==> config.mk <==
export PLATFORM = asap7
export DESIGN_NAME = oled_init_sequencer
export DESIGN_NICKNAME = d
export VERILOG_FILES = /design/src/rtl/oled_pkg.sv /design/src/rtl/oled_init_rom.sv /design/src/rtl/oled_init_sequencer.sv
export SDC_FILE = /design/constraint.sdc
export NUM_CORES = 1
export LEC_CHECK = 0
export BUFFER_PORTS_ARGS = -buffer_cell BUFx4_ASAP7_75t_R
export CORE_AREA = 2 2 18.4 10.5
export CORNER = BC
export DETAILED_ROUTE_END_ITERATION = 6
export DIE_AREA = 0 0 20.4 12.5
export GPL_TIMING_DRIVEN = 0
export PLACE_DENSITY = 0.49
export SLEW_MARGIN = 20
export SYNTH_ARGS = -nofsm -noshare
export SYNTH_HDL_FRONTEND = slang
export SYNTH_SLANG_ARGS = --single-unit
==> constraint.sdc <==
# times in ps, capacitances in fF
create_clock -name clk -period 219 [get_ports clk]
set_clock_uncertainty 10 [all_clocks]
set_input_delay 10.95 -clock clk [delete_from_list [all_inputs] [get_ports clk]]
set_output_delay 10.95 -clock clk [all_outputs]
set_load 1 [all_outputs]
==> src/rtl/oled_pkg.sv <==
// Shared types and defaults for the OLED init sequencer.
// Optional GDDRAM clear phase is built when OLED_SEQ_CLEAR_EN is defined.
package oled_pkg;

  typedef enum logic [2:0] {
    ST_PWRUP,
    ST_CMD_ISSUE,
    ST_CMD_WAIT,
    ST_CLR_ISSUE,
    ST_CLR_WAIT,
    ST_READY,
    ST_USR_ISSUE,
    ST_USR_WAIT
  } oled_state_e;

  localparam logic OLED_CMD  = 1'b0;
  localparam logic OLED_DATA = 1'b1;

  localparam int DEF_INIT_LEN     = 31;
  localparam int DEF_CLR_BYTES    = 1024;
  localparam int DEF_PWRUP_CYCLES = 12000;

endpackage

==> src/rtl/oled_init_rom.sv <==
// SSD1306 init command table, combinational idx -> command byte.
// Out-of-range indices return the controller NOP (E3).
module oled_init_rom
  import oled_pkg::*;
#(
  parameter int IDX_W = 5
) (
  input  logic [IDX_W-1:0] idx,
  output logic [7:0]       cmd
);

  always_comb begin
    cmd = 8'hE3;
    case (int'(idx))
      0:  cmd = 8'hAE;
      1:  cmd = 8'hD5;
      2:  cmd = 8'h80;
      3:  cmd = 8'hA8;
      4:  cmd = 8'h3F;
      5:  cmd = 8'hD3;
      6:  cmd = 8'h00;
      7:  cmd = 8'h40;
      8:  cmd = 8'h8D;
      9:  cmd = 8'h14;
      10: cmd = 8'h20;
      11: cmd = 8'h00;
      12: cmd = 8'hA1;
      13: cmd = 8'hC8;
      14: cmd = 8'hDA;
      15: cmd = 8'h12;
      16: cmd = 8'h81;
      17: cmd = 8'hCF;
      18: cmd = 8'hD9;
      19: cmd = 8'hF1;
      20: cmd = 8'hDB;
      21: cmd = 8'h40;
      22: cmd = 8'hA4;
      23: cmd = 8'hA6;
      24: cmd = 8'h21;
      25: cmd = 8'h00;
      26: cmd = 8'h7F;
      27: cmd = 8'h22;
      28: cmd = 8'h00;
      29: cmd = 8'h07;
      30: cmd = 8'hAF;
      default: cmd = 8'hE3;
    endcase
  end

endmodule

==> src/rtl/oled_init_sequencer.sv <==
// Power-up wait, init command replay, optional clear, then user byte pass-through.
// Define OLED_SEQ_CLEAR_EN to build the GDDRAM clear phase.
module oled_init_sequencer
  import oled_pkg::*;
#(
  parameter int PWRUP_CYCLES = DEF_PWRUP_CYCLES,
  parameter int INIT_LEN     = DEF_INIT_LEN
`ifdef OLED_SEQ_CLEAR_EN
  ,
  parameter int CLR_BYTES    = DEF_CLR_BYTES
`endif
) (
  input  logic       clk,
  input  logic       rst_n,
  output logic       i2c_start,
  output logic       i2c_dcn,
  output logic [7:0] i2c_data,
  input  logic       i2c_busy,
  input  logic       usr_valid,
  input  logic       usr_dcn,
  input  logic [7:0] usr_data,
  output logic       usr_ready,
  output logic       init_done
);

  localparam int PW_W  = (PWRUP_CYCLES > 1) ? $clog2(PWRUP_CYCLES) : 1;
  localparam int IDX_W = (INIT_LEN > 1) ? $clog2(INIT_LEN) : 1;

  oled_state_e      state_q, state_d;
  logic [PW_W-1:0]  pwr_q, pwr_d;
  logic [IDX_W-1:0] idx_q, idx_d;
  logic [8:0]       usr_q, usr_d;
  logic [7:0]       rom_cmd;

`ifdef OLED_SEQ_CLEAR_EN
  localparam int CLR_W = (CLR_BYTES > 1) ? $clog2(CLR_BYTES) : 1;
  logic [CLR_W-1:0] clr_q, clr_d;
`endif

  oled_init_rom #(
    .IDX_W (IDX_W)
  ) u_rom (
    .idx (idx_q),
    .cmd (rom_cmd)
  );

  always_ff @(posedge clk or negedge rst_n) begin
    if (!rst_n) begin
      state_q <= ST_PWRUP;
      pwr_q   <= '0;
      idx_q   <= '0;
      usr_q   <= '0;
`ifdef OLED_SEQ_CLEAR_EN
      clr_q   <= '0;
`endif
    end else begin
      state_q <= state_d;
      pwr_q   <= pwr_d;
      idx_q   <= idx_d;
      usr_q   <= usr_d;
`ifdef OLED_SEQ_CLEAR_EN
      clr_q   <= clr_d;
`endif
    end
  end

  always_comb begin
    state_d   = state_q;
    pwr_d     = pwr_q;
    idx_d     = idx_q;
    usr_d     = usr_q;
`ifdef OLED_SEQ_CLEAR_EN
    clr_d     = clr_q;
`endif
    i2c_start = 1'b0;
    i2c_dcn   = OLED_CMD;
    i2c_data  = 8'h00;
    usr_ready = 1'b0;
    init_done = 1'b0;
    unique case (state_q)
      // the engine is not reset, so a transfer may still be in flight
      ST_PWRUP: begin
        if (pwr_q == PW_W'(PWRUP_CYCLES - 1)) begin
          if (!i2c_busy) begin
            state_d = ST_CMD_ISSUE;
            idx_d   = '0;
          end
        end else begin
          pwr_d = pwr_q + 1'b1;
        end
      end
      ST_CMD_ISSUE: begin
        i2c_start = 1'b1;
        i2c_data  = rom_cmd;
        if (i2c_busy) state_d = ST_CMD_WAIT;
      end
      ST_CMD_WAIT: begin
        i2c_data = rom_cmd;
        if (!i2c_busy) begin
          if (idx_q == IDX_W'(INIT_LEN - 1)) begin
`ifdef OLED_SEQ_CLEAR_EN
            state_d = ST_CLR_ISSUE;
            clr_d   = '0;
`else
            state_d = ST_READY;
`endif
          end else begin
            idx_d   = idx_q + 1'b1;
            state_d = ST_CMD_ISSUE;
          end
        end
      end
`ifdef OLED_SEQ_CLEAR_EN
      ST_CLR_ISSUE: begin
        i2c_start = 1'b1;
        i2c_dcn   = OLED_DATA;
        if (i2c_busy) state_d = ST_CLR_WAIT;
      end
      ST_CLR_WAIT: begin
        i2c_dcn = OLED_DATA;
        if (!i2c_busy) begin
          if (clr_q == CLR_W'(CLR_BYTES - 1)) begin
            state_d = ST_READY;
          end else begin
            clr_d   = clr_q + 1'b1;
            state_d = ST_CLR_ISSUE;
          end
        end
      end
`endif
      ST_READY: begin
        usr_ready = 1'b1;
        init_done = 1'b1;
        if (usr_valid) begin
          usr_d   = {usr_dcn, usr_data};
          state_d = ST_USR_ISSUE;
        end
      end
      ST_USR_ISSUE: begin
        init_done = 1'b1;
        i2c_start = 1'b1;
        {i2c_dcn, i2c_data} = usr_q;
        if (i2c_busy) state_d = ST_USR_WAIT;
      end
      ST_USR_WAIT: begin
        init_done = 1'b1;
        {i2c_dcn, i2c_data} = usr_q;
        if (!i2c_busy) state_d = ST_READY;
      end
      default: state_d = ST_PWRUP;
    endcase
  end

endmodule

==> asap7_excerpts/config.mk <==
# Excerpt of asap7/config.mk
# A value set with ?= is a default, which the design's own settings replace.
export DONT_USE_CELLS          = *x1p*_ASAP7* *xp*_ASAP7*
export DONT_USE_CELLS          += SDF* ICG*
export MIN_ROUTING_LAYER       ?= M2
export MIN_CLK_ROUTING_LAYER   ?= M4
export MAX_ROUTING_LAYER       ?= M7
==> asap7_excerpts/tech.lef <==
# Excerpt of asap7/lef/asap7_tech_1x_201209.lef
LAYER M2
  TYPE ROUTING ;
  DIRECTION HORIZONTAL ;
  WIDTH 0.018 ;
  PITCH 0.045 0.036 ;
END M2
LAYER M3
  TYPE ROUTING ;
  DIRECTION VERTICAL ;
  PITCH 0.036 ;
  WIDTH 0.018 ;
END M3
LAYER M4
  TYPE ROUTING ;
  DIRECTION HORIZONTAL ;
  PITCH 0.048 ;
  WIDTH 0.024 ;
END M4
LAYER M5
  TYPE ROUTING ;
  DIRECTION VERTICAL ;
  PITCH 0.048 ;
  WIDTH 0.024 ;
END M5
LAYER M6
  TYPE ROUTING ;
  DIRECTION HORIZONTAL ;
  PITCH 0.064 ;
  WIDTH 0.032 ;
END M6
LAYER M7
  TYPE ROUTING ;
  DIRECTION VERTICAL ;
  PITCH 0.064 ;
  WIDTH 0.032 ;
  TYPE ROUTING ;
  DIRECTION VERTICAL ;
END M7
# Excerpt of asap7/lef/asap7sc7p5t_28_R_1x_220121a.lef
SITE asap7sc7p5t
  CLASS CORE ;
  SIZE 0.054 BY 0.270 ;
END asap7sc7p5t
==> asap7_excerpts/setRC.tcl <==
# Excerpt of asap7/setRC.tcl
# Resistance in kohm and capacitance in fF, per um of wire. Final timing uses extracted values instead.
set_layer_rc -layer M2 -resistance 4.62311E-02 -capacitance 1.84542E-01
set_layer_rc -layer M3 -resistance 3.63251E-02 -capacitance 1.53955E-01
set_layer_rc -layer M4 -resistance 2.03083E-02 -capacitance 1.89434E-01
set_layer_rc -layer M5 -resistance 1.93005E-02 -capacitance 1.71593E-01
set_layer_rc -layer M6 -resistance 1.18619E-02 -capacitance 1.76146E-01
set_layer_rc -layer M7 -resistance 1.25311E-02 -capacitance 1.47030E-01
set_wire_rc -signal -resistance 3.23151E-02 -capacitance 1.73323E-01
set_wire_rc -clock -resistance 5.13971E-02 -capacitance 1.44549E-01
==> asap7_excerpts/cells.lib <==
/* Excerpt of the cell library that the flow read, with its values unchanged. Cells: for some kinds
   of gate, the type with the most instances after synthesis of run 1. It also covers part of the
   worst setup path after layout of run 1. Delay tables are given for some arcs of that path, cut to
   the rows and columns near its slews and loads. Of an arc's conditions, only those that set its
   delay on the path are kept. All files have the units and conditions of the first. Everything else
   is left out. */
/* asap7/lib/NLDM/asap7sc7p5t_AO_RVT_FF_nldm_211120.lib.gz */
library (asap7sc7p5t_AO_RVT_FF_nldm_211120) {
  delay_model : table_lookup;
  capacitive_load_unit (1,ff);
  leakage_power_unit : "1pW";
  time_unit : "1ps";
  voltage_unit : "1V";
  nom_temperature : 0;
  nom_voltage : 0.77;
  operating_conditions (PVT_0P77V_0C) {
    process : 1;
    temperature : 0;
    voltage : 0.77;
  }
  lu_table_template (delay_template_7x7_x1) {
    variable_1 : input_net_transition;
    variable_2 : total_output_net_capacitance;
  }
  cell (AO21x1_ASAP7_75t_R) {
    area : 0.08748;
    leakage_power () {
      value : 82.0151;
    }
    pin (Y) {
      direction : output;
      function : "(A1 * A2) + (B)";
    }
    pin (A1) {
      direction : input;
      capacitance : 0.620008;
    }
    pin (A2) {
      direction : input;
      capacitance : 0.634173;
    }
    pin (B) {
      direction : input;
      capacitance : 0.634463;
    }
  }
  cell (AO222x2_ASAP7_75t_R) {
    area : 0.17496;
    pin (Y) {
      direction : output;
      function : "(A1 * A2) + (B1 * B2) + (C1 * C2)";
      timing () {
        related_pin : "C1";
        timing_sense : positive_unate;
        timing_type : combinational;
        when : "(A1 * !A2 * B1 * !B2 * C2)";
        cell_fall (delay_template_7x7_x1) {
          index_1 ("10, 20");
          index_2 ("1.44, 2.88");
          values ( \
            "29.3268, 32.4228", \
            "31.8992, 35.0029" \
          );
        }
      }
    }
    pin (A1) {
      direction : input;
      capacitance : 0.612009;
    }
    pin (A2) {
      direction : input;
      capacitance : 0.577875;
    }
    pin (B1) {
      direction : input;
      capacitance : 0.608173;
    }
    pin (B2) {
      direction : input;
      capacitance : 0.561761;
    }
    pin (C1) {
      direction : input;
      capacitance : 0.652363;
    }
    pin (C2) {
      direction : input;
      capacitance : 0.609353;
    }
  }
  cell (AO22x2_ASAP7_75t_R) {
    area : 0.1458;
    pin (Y) {
      direction : output;
      function : "(A1 * A2) + (B1 * B2)";
      timing () {
        related_pin : "A2";
        timing_sense : positive_unate;
        timing_type : combinational;
        when : "(A1 * !B1 * B2)";
        cell_fall (delay_template_7x7_x1) {
          index_1 ("5, 10");
          index_2 ("1.44, 2.88, 5.76");
          values ( \
            "18.6396, 21.1547, 25.3028", \
            "19.7787, 22.2858, 26.4425" \
          );
        }
      }
    }
    pin (A1) {
      direction : input;
      capacitance : 0.572704;
    }
    pin (A2) {
      direction : input;
      capacitance : 0.622443;
    }
    pin (B1) {
      direction : input;
      capacitance : 0.609381;
    }
    pin (B2) {
      direction : input;
      capacitance : 0.648766;
    }
  }
  cell (AO32x1_ASAP7_75t_R) {
    area : 0.11664;
    pin (Y) {
      direction : output;
      function : "(A1 * A2 * A3) + (B1 * B2)";
      timing () {
        related_pin : "B1";
        timing_sense : positive_unate;
        timing_type : combinational;
        when : "(A1 * A2 * !A3 * B2)";
        cell_fall (delay_template_7x7_x1) {
          index_1 ("5, 10");
          index_2 ("0.72, 1.44");
          values ( \
            "20.4311, 22.8672", \
            "21.7358, 24.1981" \
          );
        }
      }
    }
    pin (A1) {
      direction : input;
      capacitance : 0.555933;
    }
    pin (A2) {
      direction : input;
      capacitance : 0.469737;
    }
    pin (A3) {
      direction : input;
      capacitance : 0.517448;
    }
    pin (B1) {
      direction : input;
      capacitance : 0.485909;
    }
    pin (B2) {
      direction : input;
      capacitance : 0.443089;
    }
  }
}
/* asap7/lib/NLDM/asap7sc7p5t_INVBUF_RVT_FF_nldm_220122.lib.gz */
library (asap7sc7p5t_INVBUF_RVT_FF_nldm_211120) {
  lu_table_template (delay_template_7x7_x1) {
    variable_1 : input_net_transition;
    variable_2 : total_output_net_capacitance;
  }
  cell (BUFx6f_ASAP7_75t_R) {
    area : 0.1458;
    pin (Y) {
      direction : output;
      function : "A";
      timing () {
        related_pin : "A";
        timing_sense : positive_unate;
        timing_type : combinational;
        cell_fall (delay_template_7x7_x1) {
          index_1 ("10, 20, 40");
          index_2 ("2.88, 5.76, 11.52");
          values ( \
            "13.3651, 14.9841, 17.745", \
            "16.4406, 18.0847, 20.795", \
            "20.8547, 22.59, 25.426" \
          );
        }
      }
    }
    pin (A) {
      direction : input;
      capacitance : 1.33316;
    }
  }
  cell (INVx1_ASAP7_75t_R) {
    area : 0.04374;
    leakage_power () {
      value : 32.6162;
    }
    pin (Y) {
      direction : output;
      function : "!A";
    }
    pin (A) {
      direction : input;
      capacitance : 0.683716;
    }
  }
}
/* asap7/lib/NLDM/asap7sc7p5t_OA_RVT_FF_nldm_211120.lib.gz */
library (asap7sc7p5t_OA_RVT_FF_nldm_211120) {
  cell (OA21x2_ASAP7_75t_R) {
    area : 0.10206;
    leakage_power () {
      value : 118.393;
    }
    pin (Y) {
      direction : output;
      function : "(A1 * B) + (A2 * B)";
    }
    pin (A1) {
      direction : input;
      capacitance : 0.618357;
    }
    pin (A2) {
      direction : input;
      capacitance : 0.64849;
    }
    pin (B) {
      direction : input;
      capacitance : 0.636321;
    }
  }
}
/* asap7/lib/NLDM/asap7sc7p5t_SIMPLE_RVT_FF_nldm_211120.lib.gz */
library (asap7sc7p5t_SIMPLE_RVT_FF_nldm_250407) {
  lu_table_template (delay_template_7x7) {
    variable_1 : input_net_transition;
    variable_2 : total_output_net_capacitance;
  }
  cell (OR3x1_ASAP7_75t_R) {
    area : 0.08748;
    cell_leakage_power : 72.8067;
    leakage_power () {
      value : 72.8067;
    }
    pin (Y) {
      direction : output;
      function : "(A) + (B) + (C)";
    }
    pin (A) {
      direction : input;
      capacitance : 0.653695;
    }
    pin (B) {
      direction : input;
      capacitance : 0.613187;
    }
    pin (C) {
      direction : input;
      capacitance : 0.646268;
    }
  }
  cell (XOR2x2_ASAP7_75t_R) {
    area : 0.16038;
    pin (Y) {
      direction : output;
      function : "(A * !B) + (!A * B)";
      timing () {
        related_pin : "B";
        timing_sense : positive_unate;
        timing_type : combinational;
        when : "!A";
        cell_fall (delay_template_7x7) {
          index_1 ("10, 20");
          index_2 ("1.44, 2.88, 5.76");
          values ( \
            "19.9638, 22.5394, 26.7768", \
            "22.293, 24.8665, 29.104" \
          );
        }
      }
    }
    pin (A) {
      direction : input;
      capacitance : 0.995826;
    }
    pin (B) {
      direction : input;
      capacitance : 1.08174;
    }
  }
}
/* asap7/lib/NLDM/asap7sc7p5t_SEQ_RVT_FF_nldm_220123.lib */
library (asap7sc7p5t_SEQ_RVT_FF_nldm_220123) {
  lu_table_template (delay_template_7x7) {
    variable_1 : input_net_transition;
    variable_2 : total_output_net_capacitance;
  }
  cell (DFFASRHQNx1_ASAP7_75t_R) {
    area : 0.37908;
    leakage_power () {
      value : 190.671;
    }
    pin (QN) {
      direction : output;
      function : "IQN";
      timing () {
        related_pin : "CLK";
        timing_sense : non_unate;
        timing_type : rising_edge;
        cell_fall (delay_template_7x7) {
          index_1 ("10, 20");
          index_2 ("2.88, 5.76");
          values ( \
            "48.2945, 57.9249", \
            "51.0991, 60.73" \
          );
        }
      }
    }
    pin (CLK) {
      direction : input;
      capacitance : 0.503152;
    }
    pin (D) {
      direction : input;
      capacitance : 0.623429;
    }
    pin (RESETN) {
      direction : input;
      capacitance : 0.802909;
    }
    pin (SETN) {
      direction : input;
      capacitance : 1.16446;
    }
    ff (IQN,IQNN) {
      clear : "!SETN";
      clocked_on : "CLK";
      next_state : "!D";
      preset : "!RESETN";
    }
  }
}
### Use of the excerpt's cells after synthesis of run 1

Cells by type:

| cell | number | area of all instances (µm²) |
|---|---|---|
| DFFASRHQNx1 | 31 | 11.751 |
| OA21x2 | 21 | 2.143 |
| AO21x1 | 21 | 1.837 |
| INVx1 | 19 | 0.831 |
| OR3x1 | 16 | 1.400 |
| XOR2x2 | 9 | 1.443 |
| AO32x1 | 8 | 0.933 |
| BUFx6f | 2 | 0.292 |
| AO222x2 | 1 | 0.175 |
| types not in the excerpt (28) | 118 | 12.189 |
| all cells | 246 | 32.995 |

### Cell delays on the worst setup path of the routed design of run 1

With extracted wires. A load is pins plus wire; the timer also models wire resistance, so a delay can differ from the table's value at that load.

| start of the path | value |
|---|---|
| path type | reg2out |
| launch clock arrival | 40.3 ps |

Arc by arc:

| cell | timing arc | transitions | wire delay to the input (ps) | slew at the input (ps) | output load (fF) | cell delay (ps) | output arrival (ps) |
|---|---|---|---|---|---|---|---|
| DFFASRHQNx1 | CLK -> QN | rise -> fall | 0.0 | 15.2 | 3.58 | 51.9 | 92.2 |
| BUFx6f | A -> Y | fall -> fall | 0.3 | 31.2 | 7.61 | 21.1 | 113.6 |
| XOR2x2 | B -> Y | fall -> fall | 0.4 | 11.4 | 0.82 | 19.2 | 133.1 |
| AO22x2 | A2 -> Y | fall -> fall | 0.1 | 6.9 | 0.91 | 18.1 | 151.3 |
| AO32x1 | B1 -> Y | fall -> fall | 0.1 | 7.0 | 1.33 | 22.9 | 174.4 |
| AO222x2 | C1 -> Y | fall -> fall | 0.2 | 11.7 | 1.66 | 30.2 | 204.8 |
| BUFx6f | A -> Y | fall -> fall | 0.2 | 11.9 | 1.27 | 13.0 | 218.0 |

| end of the path | value |
|---|---|
| data arrival time | 218.2 ps |
| required time | 198.0 ps |
| setup slack | -20.1 ps |

==> results of run 1 <==
-- cells in the final DEF (no fill, tap or decap), types with 5 or more instances in the layout --
| cell | count |
|---|---|
| AND2x2 | 7 |
| AND3x1 | 10 |
| AO21x1 | 21 |
| AO32x1 | 8 |
| BUFx2 | 34 |
| BUFx3 | 17 |
| BUFx4 | 22 |
| BUFx4f | 6 |
| BUFx6f | 12 |
| DFFASRHQNx1 | 31 |
| INVx1 | 15 |
| INVx2 | 5 |
| NAND2x1 | 13 |
| NOR2x1 | 9 |
| OA21x2 | 21 |
| OAI21x1 | 8 |
| OR2x2 | 7 |
| OR3x1 | 16 |
| OR4x1 | 8 |
| TIEHIx1 | 31 |
| XNOR2x2 | 7 |
| XOR2x2 | 9 |
-- per-layer routing --
layer  part of all wire  vias to the layer above  global-route usage  wire (µm)
M1                    -                     1039                   -          -
M2                 0.41                     1460              0.0817        313
M3                 0.50                      101              0.0769        385
M4                0.045                       24             0.00643         34
M5                0.039                        0              0.0108         30
M6                    0                        0                   0          0
M7                    0                        -                   0          0
-- repair_timing --
item / in CTS / in global routing
setup buffers: 11 / 4
endpoints found under the setup margin: 8 / 12
hold endpoints to repair: 43 / 0
gates resized for setup: 36 / 4
hold buffers: 30 / 0
pin swaps: 9 / 3
-- power groups by stage --
stage | Combinational [mW] | Clock [mW] | Sequential (mW)
finish | 0.971 | 0.188 | 0.283
global route | 1.01 | 0.198 | 0.286
CTS | 0.936 | 0.190 | 0.290
detailed placement | 0.791 | 0 | 0.289
global placement | 0.790 | 0 | 0.288
floorplan | 0.685 | 0 | 0.284
-- final cells by class --
cell class                      instances  share of cell area
Clock inverter                          1             0.00166
Sequential cell                        31               0.268
Tie cell                               31              0.0309
Multi-Input combinational cell        174               0.430
Tap cell                               60              0.0398
Buffer                                 19              0.0471
Clock buffer                            7              0.0209
Inverter                               21              0.0232
Timing Repair Buffer                   67               0.138
-- cells in the mapped netlist (2+ instances only) --
library cell,instances
AO221x1,2
AND5x1,2
OAI21x1,8
XNOR2x2,7
NOR2x1,10
OAI22x1,4
INVx1,19
DFFASRHQNx1,31
OR4x1,8
OR2x2,7
AND2x2,9
AOI21x1,3
BUFx6f,2
INVx2,2
OA211x2,2
NAND2x1,14
AO32x1,8
AND3x1,10
BUFx3,5
AO21x1,21
OR5x1,2
XOR2x2,9
OR3x1,16
BUFx2,12
OA21x2,21
-- flip-flops by register name (all words and copies together) (netlist names) --
| register | cells |
|---|---|
| pwr_q | 14 |
| usr_q | 9 |
| idx_q | 5 |
| state_q | 3 |
-- cells by family (layout without fill, tap and decap cells) --
family | count (synthesis) | in the layout | synth area share
buffers and inverters | 40 | 115 | 0.0773
adders and majority gates | 1 | 1 | 0.00398
other | 1 | 31 | 0.00133
and+or+nand+nor | 82 | 82 | 0.231
AOI/OAI and AO/OA | 74 | 74 | 0.247
DFF | 31 | 31 | 0.356
xor gates and xnor gates | 17 | 17 | 0.0831
-- metrics by stage --
stage | total power, mW | setup TNS (ps) | worst slack [ps] | hold WS (ps) | instance area [µm²]
after global placement | 1.08 | 0 | 5.94 | 12.4 | 38.3
after floorplan | 0.969 | 0 | 14.3 | -16.0 | 34.3
after detailed placement | 1.08 | 0 | 4.36 | 12.7 | 38.3
final | 1.44 | -106 | -20.1 | 2.13 | 43.9
after global routing | 1.49 | -165 | -25.5 | 2.09 | 43.9
after CTS | 1.42 | -121 | -21.2 | 2.07 | 43.4
-- critical path: cells and delay by family (launching register included) --
family,cells,cell delay [ps]
AOI/OAI and AO/OA,3,71
xor gates and xnor gates,1,19
buffers and inverters,2,34
DFF,1,52
-- path summary, 6_finish.rpt --
kind                               endpoint  cells past startpoint  slack, ps      start
worst min-delay path             state_q[0]                      4          2  usr_valid
max in group asynchronous          usr_q[5]                      3        172      rst_n
worst max-delay path            i2c_data[6]                      6        -20   idx_q[2]
min in group asynchronous          pwr_q[6]                      3          2      rst_n
worst max register to register    pwr_q[12]                      5          6   pwr_q[6]
worst min register to register    pwr_q[13]                      2         32  pwr_q[13]
==> impl_results.md, run 1 <==
- Status: finished, violations left
- Violated checks: negative setup slack
- Clk sinks: 31
- DRC Markers: 0
- #FFs+latches synth: 31
- Final Max Tran Viols: 0
- Sw Ratio: 0.387
- Worst path slowest cell: DFFASRHQNx1
- Clk slew on worst S/H paths: 17 ps
- Synth top area cells: DFFASRHQNx1, OA21x2, AO21x1, XOR2x2, OR3x1
- Root buffer cell: BUFx4
- Fillcell total: 655
- Synthesized area: 33.0 µm²
- Setup CP Type: register to primary output
- Multi-input logic area: 18.9 µm²
- Non-Filler Instances: 411
- Leak Pwr: 26.4 nW
- DR vias: 2624
- Detailed Place HPWL: 561 µm
- Switch Pwr: 559 µW
- Power per Cell Area: 32800 nW/µm²
- Initial drt markers: 70
- Internal power: 883 µW
- Synth Warn #: 1
- Area share of the largest cell type after synthesis: 0.356
- Crit path largest cell delay: 52 ps
- Largest net degree at the start of global routing: 32
- Worst EP arrival: 218 ps
- Placed Cells: 358
- ANT nets after route: 0
- Most frequent CP cell: BUFx6f
- Endpoints failing setup: 8
- Top_reg_cell synth: DFFASRHQNx1
- Final hold vios: 0
- Slew headroom: 0.664
- Avg Inst Size Synth: 0.134 µm²
- Core Box Area: 132 µm²
- Worst VDD drop: 11.1 mV
- Final core utilization: 0.332
- Asr flop ratio synth: 1.00
- CTS Buffer Depth: 2
- Diodes inserted: 0
- Critical Path Start Type: register
- CTS tree: built
- Required time worst endpoint: 198 ps
- Post-Synthesis Cells: 246
- CTS Buf Count: 5
- Total die area: 255 µm²
- Final #Nets: 363
- Worst Hold Class: input port to register
- Least-Margin Pin Slew: 108 ps
- Layout area overhead: 33.1%
- Num rows: 30
- Seq. cell area: 11.8 µm²
- Routed WL: 764 µm
- Worst-path cell chain: BUFx6f > XOR2x2 > AO22x2 > AO32x1 > AO222x2 > BUFx6f
- TritonRoute pass-1 iters: 3
- Vias in the first global route: 2577
- Unrepaired setup endpoints after global routing: yes
- Worst-path fanout max: 8
- Fin crit share: 1.09
- Initial Util: 0.250
- Die Wd: 20.4 µm
- Largest area contributor in the netlist: DFFASRHQNx1
- Comb power frac: 0.673
- GRT Total Usage: 0.0366
- Sequential share of power: 0.196
- Total congestion overflow: 0
- GP Congestion: 0.541
- Post-synthesis sequential area ratio: 0.356
- Wire per inst: 1.86 µm
- PnR worst setup slack: -20.1 ps
- Clock Power Share: 0.130
- First-pass GRT wire length: 1.23 mm
- Vias per cell: 6.38
- CP Capture Type: primary output
- Worst skew pair latency: 41 ps
- Unique masters post-synth: 37
- Max-cap viol count: 0
- Num ports: 25
- H-tree depth: 2
- Share of post-route cells with drive strength above 1: 0.473
- Die height: 12.5 µm
- Period minus WS final: 239 ps
- Port Buffers: 22
- Max frequency: 4180 MHz
No activity file was read; power rests on OpenSTA's default activity.
==> inputs of run 2 (changes only) <==
--- a/config.mk
+++ b/config.mk
@@ -6,13 +6,15 @@
 export NUM_CORES = 1
 export LEC_CHECK = 0
 export BUFFER_PORTS_ARGS = -buffer_cell BUFx4_ASAP7_75t_R
-export CORE_AREA = 2 2 18.4 10.5
+export CORE_AREA = 2 2 12.6 7.6
 export CORNER = BC
 export DETAILED_ROUTE_END_ITERATION = 6
-export DIE_AREA = 0 0 20.4 12.5
+export DIE_AREA = 0 0 14.6 9.6
 export GPL_TIMING_DRIVEN = 0
-export PLACE_DENSITY = 0.49
+export PLACE_DENSITY = 0.86
 export SLEW_MARGIN = 20
 export SYNTH_ARGS = -nofsm -noshare
 export SYNTH_HDL_FRONTEND = slang
+export SYNTH_HIERARCHICAL = 1
+export SYNTH_MINIMUM_KEEP_SIZE = 0
 export SYNTH_SLANG_ARGS = --single-unit
==> impl_results.md, run 2 <==
- Status: finished, violations left
- Violated checks: negative setup slack
- Post-synthesis sequential area ratio: 0.367 (+0.0107)
- M3 WL post-DR: 288 µm (-25%)
- Diodes inserted: 0 (unchanged)
- Unique masters post-synth: 34 (-8.1%)
- Fin crit share: 1.17 (+0.0817)
- ANT nets after route: 0 (unchanged)
- Top_reg_cell synth: DFFASRHQNx1
- Non-Filler Instances: 380 (-7.5%)
- Port Buffers: 22 (unchanged)
- Die Wd: 14.6 µm (-28%)
- Asr flop ratio synth: 1.00 (unchanged)
- Power per Cell Area: 33600 nW/µm² (+2.2%)
- Synth top area cells: DFFASRHQNx1, OR3x1, XOR2x2, AO21x1, OA21x2
- Count leader, synth: DFFASRHQNx1
- Crit path max-delay family: buffers and inverters
- DR vias: 2639 (+0.57%)
- Slew headroom: 0.680 (+0.0160)
- Leak Pwr: 24.8 nW (-6.2%)
- Worst Hold Class: input port to register
- Synthesized area: 32.0 µm² (-2.9%)
- Detailed Place HPWL: 504 µm (-10%)
- CTS Buf Count: 5 (unchanged)
- Total congestion overflow: 0 (unchanged)
- Sequential share of power: 0.238 (+0.042)
- Synth Warn #: 33 (+32)
- Comb power frac: 0.648 (-0.025)
- Clk sinks: 31 (unchanged)
- H-tree depth: 2 (unchanged)
- Least-Margin Pin Slew: 102 ps (-5.13 ps)
- Period minus WS final: 257 ps (+17.9 ps)
- Internal power: 869 µW (-1.7%)
- Worst path buffer plus inverter count: 5 (+3)
- Initial Util: 0.563 (+0.314)
- Die height: 9.60 µm (-23%)
- Layout area overhead: 29.7%
- PnR worst setup slack: -38.0 ps (-17.9 ps)
- Switch Pwr: 525 µW (-5.9%)
- Max-cap viol count: 0 (unchanged)
- Wire per inst: 1.81 µm (-2.5%)
- Vias per cell: 6.94 (+8.8%)
- Initial drt markers: 53 (-24%)
- TritonRoute pass-1 iters: 3 (unchanged)
- Max reg flops: 14 (unchanged)
- Final #Nets: 352 (-3.0%)
- Clock Power Share: 0.114 (-0.016)
- Top reg by flops: pwr_q
- Num ports: 25 (unchanged)
- Share of post-route cells with drive strength above 1: 0.438 (-0.0347)
- Unrepaired setup endpoints after global routing: yes
- M2 WL: 308 µm (-1.6%)
- Final hold vios: 0 (unchanged)
- M4 routed WL: 77 µm (+130%)
- DRC Markers: 0 (unchanged)
- Endpoints failing setup: 8 (unchanged)
- Critical Path Start Type: register
- Vias in the first global route: 2153 (-16%)
- Root buffer cell: BUFx2
- Max Used Layer: M6
- CTS Buffer Depth: 2 (unchanged)
- Crit path largest cell delay: 49 ps (-3 ps)
- Setup CP Type: register to primary output
- CTS tree: built
- Commonest non-fill, non-tap cell in the layout: BUFx2
- CP Capture Type: primary output
- Worst path slowest cell: DFFASRHQNx1
- Worst skew pair latency: 38 ps (-3 ps)
- First-pass GRT wire length: 1.07 mm (-13%)
- Avg Inst Size Synth: 0.134 µm² (about the same)
- Required time worst endpoint: 198 ps (about the same)
- Area share of the largest cell type after synthesis: 0.367 (+0.0107)
- Synth top cells by count: DFFASRHQNx1, INVx1, OR3x1
- Setup WS pre-CTS: -21.4 ps (-25.7 ps)
- Post-Synthesis Cells: 239 (-2.8%)
- Regs by FF count: pwr_q x14, usr_q x9, idx_q x5
- Worst EP arrival: 236 ps (+18 ps)
- Worst-path fanout max: 10 (+2)
- Sw Ratio: 0.377 (-0.0105)
- Largest net degree at the start of global routing: 32 (unchanged)
- Most frequent cells in the layout: BUFx2, DFFASRHQNx1, TIEHIx1
- Num rows: 20 (-33%)
- Clk slew on worst S/H paths: 21 ps (+4 ps)
- #FFs+latches synth: 31 (unchanged)
- Largest area contributor in the netlist: DFFASRHQNx1
- WHS: 1.94 ps (-0.191 ps)
- R2R Setup Slk: 5 ps (-2 ps)
- Total die area: 140 µm² (-45%)
- Max frequency: 3890 MHz (-7.0%)
- Worst-path cell chain: INVx1 > BUFx6f > BUFx4f > OR3x1 > BUFx3 > AOI21x1 > AO21x1 > AO32x1 > BUFx4
- Core Box Area: 56.9 µm² (-57%)
- Worst VDD drop: 16.6 mV (+49%)
- GP Congestion: 0.545 (+0.67%)
- Placed Cells: 331 (-7.5%)
- Final Max Tran Viols: 0 (unchanged)
- GRT Total Usage: 0.0586 (+0.0220)
- Routed WL: 689 µm (-9.8%)
run 2: layout make-up:
| cell class | instances | area, µm² |
|---|---|---|
| Clock buffer | 7 | 0.773 |
| Fill cell | 298 | 15.3 |
| Clock inverter | 1 | 0.0729 |
| Tie cell | 31 | 1.36 |
| Timing Repair Buffer | 63 | 5.61 |
| Tap cell | 40 | 1.17 |
| Buffer | 15 | 1.72 |
| Sequential cell | 31 | 11.8 |
| Multi-Input combinational cell | 164 | 17.7 |
| Inverter | 28 | 1.37 |
run 2: power groups by stage:
stage / registers (mW) / clock network (mW) / logic, mW
after floorplan: 0.356 / 0 / 0.645
after global placement: 0.362 / 0 / 0.739
after detailed placement: 0.364 / 0 / 0.747
after CTS: 0.334 / 0.161 / 0.852
after global routing: 0.336 / 0.168 / 0.936
final: 0.332 / 0.159 / 0.903
run 2: cells by family (layout without fill, tap and decap cells):
| logic type | Yosys count | in the layout | share of synthesized area |
|---|---|---|---|
| DFF | 31 | 31 | 0.367 |
| xor gates and xnor gates | 15 | 15 | 0.0751 |
| adders and majority gates | 1 | 1 | 0.00410 |
| buffers and inverters | 43 | 114 | 0.0828 |
| and+or+nand+nor | 68 | 68 | 0.196 |
| AOI/OAI and AO/OA | 80 | 80 | 0.274 |
| other | 1 | 31 | 0.00137 |
run 2: timing repair:
action	in CTS	in global routing
setup endpoints to repair	11	13
endpoints found under the hold margin	44	0
pin swaps	5	6
hold buffers	22	0
resized for setup	17	5
setup buffers	8	11
run 2: routing by layer:
metal  vias up  global-route usage
M1        1018                   -
M2        1391               0.163
M3         207              0.0950
M4          21              0.0177
M5           2              0.0109
M6           0                   0
M7           -                   0
run 2: stage by stage:
| step | TNS, ps | instance area, µm² | utilization | total power [mW] |
|---|---|---|---|---|
| after floorplan | 0 | 33.3 | - | 1.00 |
| after global placement | -119 | 36.8 | 0.646 | 1.10 |
| after detailed placement | -140 | 36.8 | 0.646 | 1.11 |
| after CTS | -237 | 40.4 | 0.711 | 1.35 |
| after global routing | -314 | 41.5 | 0.731 | 1.44 |
| final | -254 | 41.5 | 0.731 | 1.39 |
run 2: path summary, 6_finish.rpt:
kind	startpoint	endpoint	cells after the start
max in group asynchronous	rst_n	usr_q[1]	3
max	idx_q[4]	i2c_data[4]	9
min	i2c_busy	idx_q[1]	4
min in group asynchronous	rst_n	idx_q[1]	3
min reg2reg	usr_q[8]	usr_q[8]	2
max reg2reg	pwr_q[2]	pwr_q[11]	5
run 2: tightest hold or removal path: cells and delay by family:
family / cells / cell delay, ps
AO/OA/AOI/OAI: 1 / 5
AND/OR/NAND/NOR: 1 / 16
buffers and inverters: 2 / 30
==> inputs of run 3 (changes only) <==
--- a/config.mk
+++ b/config.mk
@@ -6,10 +6,12 @@
 export NUM_CORES = 1
 export LEC_CHECK = 0
 export BUFFER_PORTS_ARGS = -buffer_cell BUFx4_ASAP7_75t_R
-export CORE_AREA = 2 2 12.6 7.6
+export CELL_PAD_IN_SITES_DETAIL_PLACEMENT = 0
+export CELL_PAD_IN_SITES_GLOBAL_PLACEMENT = 1
+export CORE_AREA = 2 2 10.4 10.6
 export CORNER = BC
 export DETAILED_ROUTE_END_ITERATION = 6
-export DIE_AREA = 0 0 14.6 9.6
+export DIE_AREA = 0 0 12.4 12.6
 export GPL_TIMING_DRIVEN = 0
 export PLACE_DENSITY = 0.86
 export SLEW_MARGIN = 20
==> impl_results.md, run 3 (synthesis gave the netlist of run 2 again) <==
- Worst-path cell chain: INVx1 > BUFx6f > OA211x2 > AO21x1 > AO32x1 > AO21x2 > AO32x1 > BUFx4f
- Worst-path fanout max: 6 (-4)
- Setup CP Type: register to primary output
- Port Buffers: 22 (unchanged)
- TNS Setup: -209 ps (+45.1 ps)
- Initial Util: 0.460 (-0.103)
- Least-Margin Pin Slew: 106 ps (+4.02 ps)
- Diodes inserted: 0 (unchanged)
- Period minus WS final: 252 ps (-4.69 ps)
- Vias in the first global route: 2304 (+7.0%)
- Violated checks: negative hold slack, negative setup slack
- DRC Markers: 0 (unchanged)
- Die Wd: 12.4 µm (-15%)
- GRT Total Usage: 0.0517 (-0.00687)
- TritonRoute pass-1 iters: 2 (-1)
- Max frequency: 3960 MHz (+1.9%)
- Critical Path Start Type: register
- Worst VDD drop: 6.33 mV (-62%)
- Most frequent CP cell: AO32x1
- Fillcell total: 383 (+29%)
- CP Capture Type: primary output
- First-pass GRT wire length: 1.10 mm (+2.8%)
- Layout area overhead: 34.4%
- Endpoints failing setup: 8 (unchanged)
- Final hold vios: 1 (+1)
- M3 WL post-DR: 311 µm (+8.0%)
- Num ports: 25 (unchanged)
- Commonest non-fill, non-tap cell in the layout: BUFx2
- Setup WS pre-CTS: -20.8 ps (+0.549 ps)
- Crit path largest cell delay: 46 ps (-3 ps)
- Seq. cell area: 11.8 µm² (unchanged)
- DR vias: 2631 (-0.30%)
- Power per Cell Area: 32800 nW/µm² (-2.3%)
- Core Box Area: 69.6 µm² (+22%)
- Total die area: 156 µm² (+11%)
- Worst EP arrival: 231 ps (-5 ps)
- Max reg flops: 14 (unchanged)
- Die height: 12.6 µm (+31%)
- Largest net degree at the start of global routing: 32 (unchanged)
- CTS Buffer Depth: 2 (unchanged)
- Multi-input logic area: 17.8 µm² (+0.33%)
- CTS tree: built
- Max-cap viol count: 0 (unchanged)
- Final Max Tran Viols: 0 (unchanged)
- Share of post-route cells with drive strength above 1: 0.458 (+0.0202)
- Slew headroom: 0.668 (-0.0126)
- Unrepaired setup endpoints after global routing: yes
- Clk slew on worst S/H paths: 25 ps (+4 ps)
- Worst skew pair latency: 38 ps (about the same)
- Status: finished, violations left
- Worst Hold Class: input port to async pin
- Root buffer cell: BUFx2
- Wire per inst: 1.61 µm (-11%)
- Most frequent cells in the layout: BUFx2, DFFASRHQNx1, TIEHIx1
- M4 routed WL: 49 µm (-36%)
- Clk sinks: 31 (unchanged)
- Regs by FF count: pwr_q x14, usr_q x9, idx_q x5
- M2 WL: 291 µm (-5.5%)
- Fin crit share: 1.15 (-0.0214)
- Leak Pwr: 25.8 nW (+4.3%)
- Detailed Place HPWL: 463 µm (-8.2%)
- Top reg by flops: pwr_q
- ANT nets after route: 0 (unchanged)
- Routed WL: 663 µm (-3.8%)
- Total congestion overflow: 0 (unchanged)
- Final #Nets: 361 (+2.6%)
- GP Congestion: 0.546 (+0.17%)
- Num rows: 31 (+55%)
- Required time worst endpoint: 198 ps (about the same)
- H-tree depth: 2 (unchanged)
- CTS Buf Count: 5 (unchanged)
- PnR worst setup slack: -33.3 ps (+4.69 ps)
- Vias per cell: 6.40 (-7.8%)
- Initial drt markers: 59 (+11%)
- Worst path slowest cell: DFFASRHQNx1
- WHS: -0.825 ps (-2.76 ps)
## run 3: cell types whose count changed in the layout (fill, tap and decap cells not counted), moves of 2 or more
cell | previous run | this run
BUFx4f | 4 | 6
BUFx3 | 20 | 25
INVx1 | 19 | 17
BUFx6f | 6 | 10
BUFx4 | 19 | 17
INVx2 | 8 | 10
## run 3: area by class of cell
cell class	count	share of cell area
plain buffers	15	0.0373
clock buffers	6	0.0139
clock inverters	2	0.00406
inverters	28	0.0325
multi-input cells	164	0.413
flip-flops and latches	31	0.273
well taps	62	0.0420
tie cells	31	0.0315
repair buffers	72	0.153
## run 3: layer usage
metal	GRT usage	share of wire	vias to the layer above
M3	0.0966	0.47	142
M5	0.0102	0.017	0
M2	0.133	0.44	1440
M7	0	0	-
M1	-	-	1036
M4	0.0126	0.074	13
M6	0	0	0
## run 3: what timing repair did
item / in CTS / in global routing
setup buffers: 18 / 9
hold buffers: 23 / 0
endpoints found under the setup margin: 11 / 14
resized for setup: 24 / 3
pin swaps: 12 / 7
hold endpoints to repair: 44 / 0
## run 3: metrics by stage
stage	power [mW]	hold slack, ps	util	cells	instance area (µm²)
after floorplan	1.00	-16.0	-	269	33.3
after global placement	1.10	12.0	0.537	353	37.4
after detailed placement	1.10	12.7	0.537	353	37.4
after CTS	1.39	2.77	0.606	402	42.2
after global routing	1.46	1.48	0.619	411	43.1
final	1.41	-0.825	0.619	411	43.1
## run 3: where the power goes
part | internal (mW) | leakage, nW | switching (mW)
clock | 0.0681 | 0.576 | 0.0841
combinational | 0.521 | 21.8 | 0.406
sequential | 0.291 | 3.41 | 0.0412
total | 0.879 | 25.8 | 0.532
## run 3: critical path: cells and delay by family (launching register included)
family	cells	cell delay [ps]
compound gates	5	104
buf+inv	3	42
flops	1	46
## run 3: final timing paths
path,slack [ps],from,endpoint,cells past startpoint
min reg2reg,40,usr_q[8],usr_q[8],2
max,-33,idx_q[4],i2c_data[1],8
min in group clk,4,usr_dcn,usr_q[8],4
max in group asynchronous,171,rst_n,usr_q[6],3
min,-0.8,rst_n,pwr_q[2],3
max reg2reg,4,pwr_q[6],pwr_q[11],5
